## config.mk

```make
export PLATFORM = asap7
export DESIGN_NAME = external_interrupt_controller
export DESIGN_NICKNAME = d
export VERILOG_FILES = /design/src/rtl/external_interrupt_controller_pkg.sv /design/src/rtl/external_interrupt_controller_irq_edge_sync.sv /design/src/rtl/external_interrupt_controller.sv
export SDC_FILE = /design/constraint.sdc
export NUM_CORES = 1
export LEC_CHECK = 0
export BUFFER_PORTS_ARGS = -buffer_cell BUFx2_ASAP7_75t_R
export CORE_ASPECT_RATIO = 1.75
export CORE_MARGIN = 2.5
export CORE_UTILIZATION = 55
export CORNER = TC
export CTS_CLUSTER_SIZE = 14
export DETAILED_ROUTE_END_ITERATION = 6
export PLACE_DENSITY = 0.82
export SLEW_MARGIN = 20
export SYNTH_ARGS = -nofsm -noshare
export SYNTH_HDL_FRONTEND = slang
export SYNTH_HIERARCHICAL = 1
export SYNTH_MINIMUM_KEEP_SIZE = 0
export SYNTH_SLANG_ARGS = --single-unit
```

## constraint.sdc

```tcl
# times in ps, capacitances in fF
create_clock -name Sys_Clock -period 370 [get_ports Sys_Clock]
set_input_delay 18.5 -clock Sys_Clock [delete_from_list [all_inputs] [get_ports Sys_Clock]]
set_output_delay 18.5 -clock Sys_Clock [all_outputs]
set_load 1 [all_outputs]
```

## src/rtl/external_interrupt_controller_pkg.sv

```systemverilog
// Shared register offsets, FSM encoding and field positions for the external interrupt controller.
package external_interrupt_controller_pkg;

    localparam int unsigned EIC_IDX_W  = 5;
    localparam int unsigned EIC_OFFS_W = 3;

    localparam logic [EIC_OFFS_W-1:0] EIC_REG_PEND   = 3'd0;
    localparam logic [EIC_OFFS_W-1:0] EIC_REG_MASK   = 3'd1;
    localparam logic [EIC_OFFS_W-1:0] EIC_REG_PRIO   = 3'd2;
    localparam logic [EIC_OFFS_W-1:0] EIC_REG_ACTIVE = 3'd3;
    localparam logic [EIC_OFFS_W-1:0] EIC_REG_EOI    = 3'd4;
    localparam logic [EIC_OFFS_W-1:0] EIC_REG_SWSET  = 3'd5;

    localparam int unsigned EIC_ACTIVE_VALID = 31;

    typedef enum logic [1:0] {
        EIC_S_IDLE    = 2'd0,
        EIC_S_REQ     = 2'd1,
        EIC_S_SERVICE = 2'd2
    } eicState_t;

endpackage

```

## src/rtl/external_interrupt_controller_irq_edge_sync.sv

```systemverilog
// Per-source 2-flop synchronizer with a rising-edge pulse on the synchronized value.
module irq_edge_sync (
    input  logic clk,
    input  logic rst,
    input  logic irqLine,
    output logic riseEdge_c
);

    logic sync1;
    logic sync2;
    logic prev;

    always_ff @(posedge clk or posedge rst) begin
        if (rst) begin
            sync1 <= 1'b0;
            sync2 <= 1'b0;
            prev  <= 1'b0;
        end else begin
            sync1 <= irqLine;
            sync2 <= sync1;
            prev  <= sync2;
        end
    end

    assign riseEdge_c = sync2 & ~prev;

endmodule

```

## src/rtl/external_interrupt_controller.sv

```systemverilog
// Memory-mapped external interrupt controller: edge capture, two-class priority
// arbitration and a request/service handshake with the core.
module external_interrupt_controller
    import external_interrupt_controller_pkg::*;
#(
    parameter int unsigned NUM_SRC   = 8,
    parameter logic [29:0] BASE_ADDR = 30'h3FFF_FF00
) (
    input  logic               Sys_Clock,
    input  logic               Sys_Reset,
    input  logic [NUM_SRC-1:0] Src_Irq,
    input  logic               IO_EnR,
    input  logic               IO_EnW,
    input  logic [29:0]        IO_Address,
    input  logic [31:0]        IO_DataW,
    output logic [31:0]        IO_DataR,
    output logic               EIC_IntReq,
    output logic               EIC_IntId,
    input  logic               EIC_IntAck
);

    logic [NUM_SRC-1:0]   srcEdge;
    logic [NUM_SRC-1:0]   pend;
    logic [NUM_SRC-1:0]   mask;
    logic [NUM_SRC-1:0]   prio;
    logic [NUM_SRC-1:0]   pendNext;
    logic [NUM_SRC-1:0]   ackClr;
    logic [NUM_SRC-1:0]   w1cClr;
    logic [NUM_SRC-1:0]   swSet;
    logic [NUM_SRC-1:0]   candHi;
    logic [NUM_SRC-1:0]   candLo;
    logic [NUM_SRC-1:0]   cand;
    logic [31:0]          pendWide;
    logic [31:0]          maskWide;
    logic [31:0]          activeWord;
    logic [31:0]          readWord;
    logic [29:0]          offsFull;
    logic [EIC_OFFS_W-1:0] offs;
    logic                 hit;
    logic                 wrEoi;
    logic [EIC_IDX_W-1:0] selIdx;
    logic                 selCls;
    logic                 anyCand;
    logic [EIC_IDX_W-1:0] winIdx;
    logic                 winCls;
    logic                 activeValid;
    logic [EIC_IDX_W-1:0] activeIdx;
    logic                 latchWin;
    logic                 ackTake;
    logic                 eoiTake;
    eicState_t            state;
    eicState_t            stateNext;
    logic                 unusedOk;

    for (genvar g = 0; g < NUM_SRC; g++) begin : gSync
        irq_edge_sync uSync (
            .clk       (Sys_Clock),
            .rst       (Sys_Reset),
            .irqLine   (Src_Irq[g]),
            .riseEdge_c(srcEdge[g])
        );
    end

    assign offsFull = IO_Address - BASE_ADDR;
    assign hit      = (offsFull[29:EIC_OFFS_W] == '0);
    assign offs     = offsFull[EIC_OFFS_W-1:0];
    assign wrEoi    = IO_EnW & hit & (offs == EIC_REG_EOI);
    assign unusedOk = ^IO_DataW;

    assign pendWide = 32'(pend);
    assign maskWide = 32'(mask);

    // Class 1 beats class 0; within the chosen class the lowest index wins.
    always_comb begin
        candHi  = pend & mask & prio;
        candLo  = pend & mask & ~prio;
        anyCand = |(pend & mask);
        selCls  = |candHi;
        cand    = selCls ? candHi : candLo;
        selIdx  = '0;
        for (int i = int'(NUM_SRC) - 1; i >= 0; i--) begin
            if (cand[i]) selIdx = EIC_IDX_W'(i);
        end
    end

    always_ff @(posedge Sys_Clock or posedge Sys_Reset) begin
        if (Sys_Reset) state <= EIC_S_IDLE;
        else           state <= stateNext;
    end

    always_comb begin
        stateNext = state;
        latchWin  = 1'b0;
        ackTake   = 1'b0;
        eoiTake   = 1'b0;
        case (state)
            EIC_S_IDLE: begin
                if (anyCand) begin
                    stateNext = EIC_S_REQ;
                    latchWin  = 1'b1;
                end
            end
            EIC_S_REQ: begin
                if (EIC_IntAck) begin
                    stateNext = EIC_S_SERVICE;
                    ackTake   = 1'b1;
                end else if (!pendWide[winIdx] || !maskWide[winIdx]) begin
                    stateNext = EIC_S_IDLE;
                end
            end
            EIC_S_SERVICE: begin
                if (wrEoi) begin
                    stateNext = EIC_S_IDLE;
                    eoiTake   = 1'b1;
                end
            end
            default: stateNext = EIC_S_IDLE;
        endcase
    end

    // Sets (edge or SWSET) override a same-cycle clear of the same bit.
    always_comb begin
        w1cClr   = (IO_EnW && hit && offs == EIC_REG_PEND)  ? IO_DataW[NUM_SRC-1:0] : '0;
        swSet    = (IO_EnW && hit && offs == EIC_REG_SWSET) ? IO_DataW[NUM_SRC-1:0] : '0;
        ackClr   = ackTake ? NUM_SRC'(32'd1 << winIdx) : '0;
        pendNext = (pend & ~(w1cClr | ackClr)) | srcEdge | swSet;
    end

    always_comb begin
        activeWord                   = '0;
        activeWord[EIC_ACTIVE_VALID] = activeValid;
        activeWord[EIC_IDX_W-1:0]    = activeIdx;
        case (offs)
            EIC_REG_PEND:   readWord = 32'(pend);
            EIC_REG_MASK:   readWord = 32'(mask);
            EIC_REG_PRIO:   readWord = 32'(prio);
            EIC_REG_ACTIVE: readWord = activeWord;
            default:        readWord = '0;
        endcase
    end

    always_ff @(posedge Sys_Clock or posedge Sys_Reset) begin
        if (Sys_Reset) begin
            pend        <= '0;
            mask        <= '0;
            prio        <= '0;
            winIdx      <= '0;
            winCls      <= 1'b0;
            activeValid <= 1'b0;
            activeIdx   <= '0;
            EIC_IntReq  <= 1'b0;
            EIC_IntId   <= 1'b0;
            IO_DataR    <= '0;
        end else begin
            pend <= pendNext;
            if (IO_EnW && hit && offs == EIC_REG_MASK) mask <= IO_DataW[NUM_SRC-1:0];
            if (IO_EnW && hit && offs == EIC_REG_PRIO) prio <= IO_DataW[NUM_SRC-1:0];
            if (latchWin) begin
                winIdx <= selIdx;
                winCls <= selCls;
            end
            if (ackTake) begin
                activeValid <= 1'b1;
                activeIdx   <= winIdx;
            end else if (eoiTake) begin
                activeValid <= 1'b0;
            end
            EIC_IntReq <= (stateNext == EIC_S_REQ);
            EIC_IntId  <= (stateNext == EIC_S_REQ) ? (latchWin ? selCls : winCls) : 1'b0;
            IO_DataR   <= (IO_EnR && hit) ? readWord : '0;
        end
    end

endmodule

```

==> flow_metrics.tcl, run 1 <==
set metrics [dict create \
    final_nets 682 \
    start_kind "flop" \
    p_per_area_mw_per_mm2 4810 \
    syn_area_um2 59.2 \
    drive_above_1_share 0.397 \
    core-area_um2 105 \
    diodes 0 \
    areaGrowthSynthToFinish_pct 26.2 \
    vias 4527 \
    routed_wl_um 1400 \
    wire_per_inst_um 1.96 \
    fin_crit_sh 0.930 \
    cts.path.max_buffers 2 \
    drcViolationCount 0 \
    ant_nets 0 \
    p_sw_frac 0.343 \
    maxSlewViolCount 0 \
    yosysUniqueCellTypes 39 \
    setup_violations 0 \
    top_layer_used "M5" \
    h-tree-depth 3 \
    critPathKind "flop to flop" \
    crit_arrival_ps 403 \
    cts_tree "done" \
    start_util 0.563 \
    p_leak_nw 56.0 \
    worstMarginPinSlew_ps 155 \
    drtIter0Drc 75 \
    relSlewSlack 0.517 \
    endpoint_kind "flop" \
    grt_pass1_vias 4495 \
    placed_cells 648 \
    p_seq_frac 0.427 \
    grt_max_degree 45 \
    synth_largest_area_cell "DFFASRHQNx1" \
    status "finished clean" \
    seq_area_frac_synth 0.436 \
    clkPwrFrac 0.416 \
    p_total_uw 359 \
    avgSynthCellArea_um2 0.141 \
    syn_inst 420 \
    design_area_um2 74.6 \
    cp_max_fo 12 \
    worstReg2RegStart "mask[5]$_DFFE_PP0P_" \
    ys.flop_type "DFFASRHQNx1" \
    timing.clock.skew_ps 4.09 \
    grt_usage 0.0719 \
    die_h_um 18.7 \
    synth_top_area_frac 0.436 \
    synthArstFlopShare 1.00 \
    drv_cap 0 \
    startpoint "mask[5]$_DFFE_PP0P_" \
    synth-warning-count 40 \
    cts_sinks 68 \
    synthTopCellsByCount "68 x DFFASRHQNx1, 62 x INVx1, 31 x BUFx2, 26 x AO21x1, 26 x NAND2x1" \
    drt-m2-wl_um 346 \
    final_hold_viol_count 0 \
    worstSkewPairLatency_ps 64 \
    switchingPower_uw 123 \
    gp_congestion 0.601 \
    wl_m4_um 151 \
    viasPerCell 6.36 \
    r2r_slack_ps 26 \
    hp-start "Src_Irq[5]" \
    finalNonFillerCells 712 \
    cts.clk_slew.worst_paths_ps 25 \
    p_int_uw 236 \
    hold_path.class "input port to flop" \
    cts_post_setup_buffers_inserted 0 \
    die_x_um 12.8 \
    grt_pass1_wl_um 2210 \
    setup_tns_ps 0 \
    pre_cts_slack_ps 16.8 \
    placed_cell_area_um2 69.3 \
    port_buffers 61 \
    ios 109 \
    wl_m3_um 770 \
    fin_ws_ps 25.8 \
    whs_ps 3.99 \
    synth.area.top_cells "DFFASRHQNx1 44%, INVx1 4.6%, AO21x1 3.8%" \
    die-area_um2 240 \
    overflow 0 \
    cp.required_ps 429 \
    fmax_mhz 2910 \
    ir_drop_mv 1.82 \
    fin_crit_ps 344 \
    fillers 543 \
    combPwrFrac 0.157 \
    rsz0062_at_grt "no" \
    first_pass_iters 4 \
    cts_root_buf "BUFx4" \
    synth_most_common_cell "DFFASRHQNx1" \
    fin_util 0.711 \
    cts-buffers-inserted 9 \
    ys_ff_latch 68 \
    core.rowCount 50 \
    place_hpwl_um 1140 \
]
## timing repair
action / CTS / global route
endpoints found under the setup margin: 0 / 0
gates resized for setup: 0 / 0
endpoints found under the hold margin: 59 / 8
hold buffers: 47 / 1
## layer usage
layer | up-vias | global-route usage
M1 | 1711 | -
M6 | 0 | 0
M7 | - | 0
M4 | 80 | 0.0345
M2 | 2431 | 0.106
M5 | 0 | 0.0418
M3 | 305 | 0.166
## worst paths after layout
kind                                                  endpoint  cells past startpoint
worst max-delay path                     winIdx[0]$_DFFE_PP0P_                      7
worst min-delay path            gSync[5].uSync/sync1$_DFF_PP0_                      4
max in group asynchronous                   state[1]$_DFF_PP0_                      5
worst max register to register           winIdx[0]$_DFFE_PP0P_                      7
min in group asynchronous       gSync[0].uSync/sync1$_DFF_PP0_                      5
worst min register to register  gSync[3].uSync/sync2$_DFF_PP0_                      1
## power by group through the flow
| stage | logic [mW] | registers [mW] | clock network (mW) |
|---|---|---|---|
| 2_1_floorplan | 0.0342 | 0.158 | 0 |
| 3_3_place_gp | 0.0459 | 0.158 | 0 |
| 3_5_place_dp | 0.0467 | 0.158 | 0 |
| 4_1_cts | 0.0549 | 0.153 | 0.150 |
| 5_1_grt | 0.0595 | 0.154 | 0.157 |
| 6_report | 0.0563 | 0.153 | 0.149 |
## kinds of logic (layout without fill, tap and decap cells)
family	after synthesis	count (layout)	synth area share
and+or+nand+nor	136	136	0.243
buffers and inverters	106	217	0.106
AOI/OAI and AO/OA	98	98	0.202
DFF	68	68	0.436
other	10	91	0.00739
xor gates and xnor gates	2	2	0.00542
## flip-flops by register name, indices dropped and copies added, names as in the netlist
signal and flops:
winCls 1, state 1, gSync.uSync/sync1 8, activeValid 1
winIdx 3, IO_DataR 9, EIC_IntId 1, activeIdx 3
EIC_IntReq 1, pend 8, gSync.uSync/sync2 8, gSync.uSync/prev 8
mask 8, prio 8
## layout by cell type, fill, tap and decap left out, drive strengths merged
cell type / synthesis / layout
INV: 70 / 75
OR2: 10 / 10
AO211: 2 / 2
OA222: 1 / 1
NAND2: 26 / 26
XNOR2: 2 / 2
OR3: 19 / 19
AOI211: 2 / 2
OR4: 1 / 1
TIEHI: 9 / 68
OAI22: 3 / 3
AO21: 27 / 27
CKINVDC: 0 / 1
NOR2: 4 / 4
AO222: 2 / 2
NAND3: 5 / 5
BUF: 36 / 141
OR5: 1 / 1
AOI21: 6 / 6
AOI221: 9 / 9
OA33: 3 / 3
AND5: 9 / 9
AND3: 21 / 21
AO221: 2 / 2
OA22: 1 / 1
OAI21: 7 / 7
AND4: 19 / 19
AO32: 7 / 7
OA211: 6 / 6
DFFASRHQN: 68 / 68
TIELO: 1 / 23
AND2: 21 / 21
OA21: 20 / 20
## critical path, stage by stage (launching register included)
cell	delay [ps]
DFFASRHQNx1	65
OA33x2	45
OA211x2	39
NAND3x1	52
AOI211x1	43
AO21x1	31
AO221x1	28
OA211x2	35
## area by class of cell
| class | count | area (µm²) | area share |
|---|---|---|---|
| clock buffers | 10 | 1.09 | 0.0146 |
| clock inverters | 6 | 0.773 | 0.0104 |
| inverters | 70 | 3.41 | 0.0457 |
| multi-input cells | 236 | 26.7 | 0.357 |
| flip-flops and latches | 68 | 25.8 | 0.345 |
| well taps | 100 | 2.92 | 0.0391 |
| tie cells | 91 | 3.98 | 0.0533 |
| repair buffers | 131 | 10.0 | 0.135 |
No activity file was read; power rests on OpenSTA's default activity.
==> inputs of run 2 (changes only) <==
==> constraint.sdc (replaced) <==
# times in ps, capacitances in fF
create_clock -name Sys_Clock -period 370 [get_ports Sys_Clock]
set_input_delay 74 -clock Sys_Clock [delete_from_list [all_inputs] [get_ports Sys_Clock]]
set_output_delay 74 -clock Sys_Clock [all_outputs]
set_load 1 [all_outputs]
==> run 2 against run 1 <==
Clock skew rose by 0.36 ps. Core utilization fell by 1.7 points. Routed wire length fell by 1.8%. Sequential share of layout area rose by 0.85 points. Critical path depth did not move. Critical path type unchanged. Sequential cell count did not move.
==> flow_metrics.tcl, run 2 (synthesized netlist as in run 1, its figures left out) <==
set metrics [dict create \
    design_area_um2 72.9 \
    fin_crit_sh 0.912 \
    p_int_uw 233 \
    viasPerCell 6.49 \
    drtIter0Drc 98 \
    areaGrowthSynthToFinish_pct 23.2 \
    wl_m4_um 154 \
    p_per_area_mw_per_mm2 4870 \
    port_buffers 61 \
    setup_violations 0 \
    drv_cap 0 \
    cp_top_family "compound AO/OA/AOI/OAI gates" \
    grtUsagem2 0.0951 \
    hp-start "Src_Irq[2]" \
    first_pass_iters 4 \
    largest_reg_flops 9 \
    h-tree-depth 3 \
    start_kind "flop" \
    cp_slowest_stage_delay_ps 76 \
    cts.clk_slew.worst_paths_ps 24 \
    cts.path.max_buffers 2 \
    grt_usage 0.0690 \
    routed_wl_um 1370 \
    setup_tns_ps 0 \
    ant_nets 0 \
    crit_arrival_ps 395 \
    use_m3 0.169 \
    p_seq_frac 0.433 \
    cts_post_setup_buffers_inserted 0 \
    status "finished clean" \
    die_x_um 12.8 \
    crit_path_frequent_cell "OA211x2" \
    cts_sinks 68 \
    start_util 0.563 \
    p_total_uw 355 \
    overflow 0 \
    crit_slowest_cell "DFFASRHQNx1" \
    final_cell_mix "68 x DFFASRHQNx1, 68 x TIEHIx1, 62 x INVx1" \
    maxSlewViolCount 0 \
    diodes 0 \
    worstMarginPinSlew_ps 153 \
    wire_per_inst_um 2.00 \
    core.rowCount 50 \
    fmax_mhz 2960 \
    worst-path-buf-inv 0 \
    switchingPower_uw 121 \
    worstReg2RegStart "pend[3]$_DFF_PP0_" \
    grt_pass1_wl_um 2110 \
    fin_util 0.694 \
    clkPwrFrac 0.419 \
    die-area_um2 240 \
    drt-m2-wl_um 326 \
    cp_max_fo 10 \
    place_hpwl_um 1170 \
    cp_cell_sequence "OR3x1 -> OA211x2 -> NAND3x1 -> AOI211x1 -> AO21x1 -> AO221x1 -> OA211x2" \
    r2r_slack_ps 33 \
    reg2reg_to "winIdx[0]$_DFFE_PP0P_" \
    critPathKind "flop to flop" \
    die_h_um 18.7 \
    grt_busiest_layer "M3" \
    grt_max_degree 45 \
    vias 4439 \
    drcViolationCount 0 \
    drive_above_1_share 0.370 \
    largest-register "IO_DataR" \
    final_nets 654 \
    grt_pass1_vias 4365 \
    hold_path.class "input port to flop" \
    p_sw_frac 0.342 \
    combPwrFrac 0.148 \
    hold_end "gSync[2].uSync/sync1$_DFF_PP0_" \
    placed_cell_area_um2 71.0 \
    ir_drop_mv 1.65 \
    worstHoldPathCells 1 \
    rsz0062_at_grt "no" \
    cts_resized 0 \
    timing.clock.skew_ps 4.45 \
    wl_m3_um 793 \
    p_leak_nw 54.9 \
    core-area_um2 105 \
    relSlewSlack 0.522 \
    ios 109 \
    grtUsagem4 0.0358 \
    cts_tree "done" \
    cts-buffers-inserted 9 \
    final_hold_viol_count 0 \
    postCtsHoldBufs 0 \
    endpoint_kind "flop" \
    cp.required_ps 428 \
    reg2regPathDepth 7 \
    worstSkewPairLatency_ps 64 \
    gp_congestion 0.585 \
    fin_crit_ps 337 \
    cts_root_buf "BUFx4" \
]
## run 2: changes by cell type in the layout (fill, tap and decap cells not counted), sizes merged
cell  delta
BUF     -28
## run 2: worst max path at each step
stage                            from                       to  cells after the start
floorplan              IO_Address[19]  activeValid$_DFFE_PP0P_                      9
global placement       IO_Address[17]   IO_DataR[31]$_DFF_PP0_                      9
detailed placement     IO_Address[17]   IO_DataR[31]$_DFF_PP0_                      9
CTS                 pend[3]$_DFF_PP0_    winIdx[0]$_DFFE_PP0P_                      8
global route        pend[3]$_DFF_PP0_    winIdx[0]$_DFFE_PP0P_                      7
finish              pend[3]$_DFF_PP0_    winIdx[0]$_DFFE_PP0P_                      7
## run 2: layout make-up
class,instances,area [µm²]
Fill cell,550,32.1
Multi-Input combinational cell,236,26.7
Sequential cell,68,25.8
Timing Repair Buffer,103,8.24
Tie cell,91,3.98
Inverter,70,3.41
Tap cell,100,2.92
Clock buffer,10,1.09
Clock inverter,6,0.773
## run 2: routing by layer
metal / part of all wire / up-vias
M4: 0.11 / 82
M6: 0 / 0
M2: 0.24 / 2396
M3: 0.58 / 306
M1: - / 1655
M7: 0 / -
M5: 0.070 / 0
## run 2: power groups by stage
stage / clock, mW / sequential (mW) / combinational [mW]
2_1_floorplan: 0 / 0.158 / 0.0342
5_1_grt: 0.157 / 0.154 / 0.0550
6_report: 0.149 / 0.153 / 0.0524
3_5_place_dp: 0 / 0.158 / 0.0512
3_3_place_gp: 0 / 0.158 / 0.0501
4_1_cts: 0.148 / 0.153 / 0.0513
## run 2: worst reg2reg max path, stage by stage, from the launching register on
cell and delay (ps):
DFFASRHQNx1 76, OR3x1 36, OA211x2 39, NAND3x1 45, AOI211x1 42, AO21x1 31, AO221x1 28, OA211x2 35
## run 2: metrics by stage
step	hold WS, ps	setup WS [ps]	instances
final	9.19	32.7	684
after CTS	8.27	35.9	684
after global routing	4.53	25.7	684
after floorplan	46.6	0.442	501
after detailed placement	48.8	-26.9	668
after global placement	47.2	-21.9	668
==> inputs of run 3 (changes only) <==
Settings changed: CORE_MARGIN 2.5 to not set, CORE_UTILIZATION 55 to 59, PLACE_DENSITY 0.82 to not set, PLACE_DENSITY_LB_ADDON set to 0.08.
Clock period 370 ps to 397 ps, I/O delays scaled along.
==> run 3 against run 2 <==
First-iteration DRC count is 11% lower. Worst setup slack better by 14 ps. Largest power group is now the clock network. Die area is 39% lower. Sequential cell count stayed put. Final cell count is 3.5% lower.
==> flow_metrics.tcl, run 3 (synthesized netlist as in run 1, its figures left out) <==
set metrics [dict create \
    largest-register "IO_DataR" \
    fin_crit_ps 350 \
    areaGrowthSynthToFinish_pct 20.2 \
    drv_cap 0 \
    grt_pass1_wl_um 1940 \
    cts_post_setup_buffers_inserted 0 \
    rsz0062_at_grt "no" \
    wire_per_inst_um 1.83 \
    timing.clock.skew_ps 4.33 \
    h-tree-depth 3 \
    hold_path.class "input port to flop" \
    regArea_um2 25.8 \
    cp_max_fo 22 \
    core-area_um2 97.3 \
    whs_ps 14.4 \
    diodes 0 \
    port_buffers 61 \
    drt-m2-wl_um 326 \
    endpoint_kind "flop" \
    drive_above_1_share 0.346 \
    p_per_area_mw_per_mm2 4760 \
    core.rowCount 48 \
    fin_ws_ps 46.9 \
    place_hpwl_um 987 \
    die_x_um 9.57 \
    cts_sinks 68 \
    drcViolationCount 0 \
    worstSkewPairLatency_ps 64 \
    cts_resized 0 \
    final_nets 634 \
    pre_cts_slack_ps -12.5 \
    ios 109 \
    fillers 551 \
    grt_max_degree 45 \
    fmax_mhz 2860 \
    largest_reg_flops 9 \
    cts_tree "done" \
    relSlewSlack 0.528 \
    worstMarginPinSlew_ps 151 \
    wl_m4_um 104 \
    ant_nets 0 \
    postCtsHoldBufs 0 \
    fin_util 0.731 \
    grt_pass1_vias 4265 \
    wl_m3_um 702 \
    fin_crit_sh 0.882 \
    gp_congestion 0.610 \
    p_leak_nw 51.8 \
    ir_drop_mv 1.78 \
    start_kind "input port" \
    setup_violations 0 \
    grt_usage 0.107 \
    vias 4253 \
    start_util 0.608 \
    die-area_um2 146 \
    final_hold_viol_count 0 \
    first_pass_iters 4 \
    die_h_um 15.2 \
    cts_root_buf "BUFx4" \
    overflow 0 \
    status "finished clean" \
    maxSlewViolCount 0 \
    viasPerCell 6.44 \
    cts.clk_slew.worst_paths_ps 24 \
    final_cell_mix "68 x DFFASRHQNx1, 68 x TIEHIx1, 62 x INVx1" \
    cp.required_ps 442 \
    drtIter0Drc 87 \
    crit_arrival_ps 395 \
    multi_input_area_um2 26.7 \
    cts.path.max_buffers 2 \
    routed_wl_um 1210 \
    critPathKind "input port to flop" \
    cts-buffers-inserted 9 \
]
==> run 3: cell types whose count changed in the layout (fill, tap and decap cells not counted) <==
cell    previous run  this run
BUFx10             0         2
BUFx6f             2         1
BUFx8              1         0
BUFx3             40        21
AND3x1            20        21
AND3x2             1         0
INVx3              2         1
==> run 3: final cells by class <==
cell class	count	share of cell area
multi-input cells	236	0.375
well taps	96	0.0394
repair buffers	83	0.0905
clock inverters	5	0.00985
inverters	70	0.0480
flip-flops and latches	68	0.363
tie cells	91	0.0560
clock buffers	11	0.0187
==> run 3: path summary, 6_finish.rpt <==
kind	slack (ps)	cells past startpoint	endpoint	startpoint
max	47	9	mask[5]$_DFFE_PP0P_	IO_Address[13]
min	14	1	gSync[0].uSync/sync1$_DFF_PP0_	Src_Irq[0]
max reg2reg	48	8	winIdx[0]$_DFFE_PP0P_	prio[5]$_DFFE_PP0P_
min reg2reg	46	1	gSync[3].uSync/sync2$_DFF_PP0_	gSync[3].uSync/sync1$_DFF_PP0_
max in group asynchronous	280	3	mask[2]$_DFFE_PP0P_	Sys_Reset
min in group asynchronous	27	2	gSync[5].uSync/sync2$_DFF_PP0_	Sys_Reset
==> run 3: metrics by stage <==
stage	cells	instance area [µm²]	TNS [ps]	power (mW)
global placement	644	69.1	-87.4	0.192
floorplan	501	62.7	0	0.179
detailed placement	644	69.1	-182	0.193
finish	660	71.1	0	0.339
CTS	660	71.1	0	0.339
global route	660	71.1	0	0.349
==> run 3: report_power, final <==
part           switching [mW]  total (mW)  internal, mW
combinational          0.0285      0.0458        0.0173
clock                  0.0806       0.150        0.0693
sequential            0.00247       0.143         0.140
total                   0.112       0.339         0.227
==> run 3: per-layer routing <==
metal	vias up	global-route usage	share of wire
M1	1615	-	-
M2	2300	0.171	0.27
M3	273	0.256	0.58
M4	65	0.0376	0.086
M5	0	0.0531	0.062
M6	0	0	0
M7	-	0	0
==> run 3: worst max-delay path, cell delays in order <==
cell	delay, ps
BUFx2	13
AND4x2	46
AND3x1	46
AO211x2	40
AOI221x1	22
AND5x2	39
BUFx6f	25
NAND2x1	43
OA21x2	36
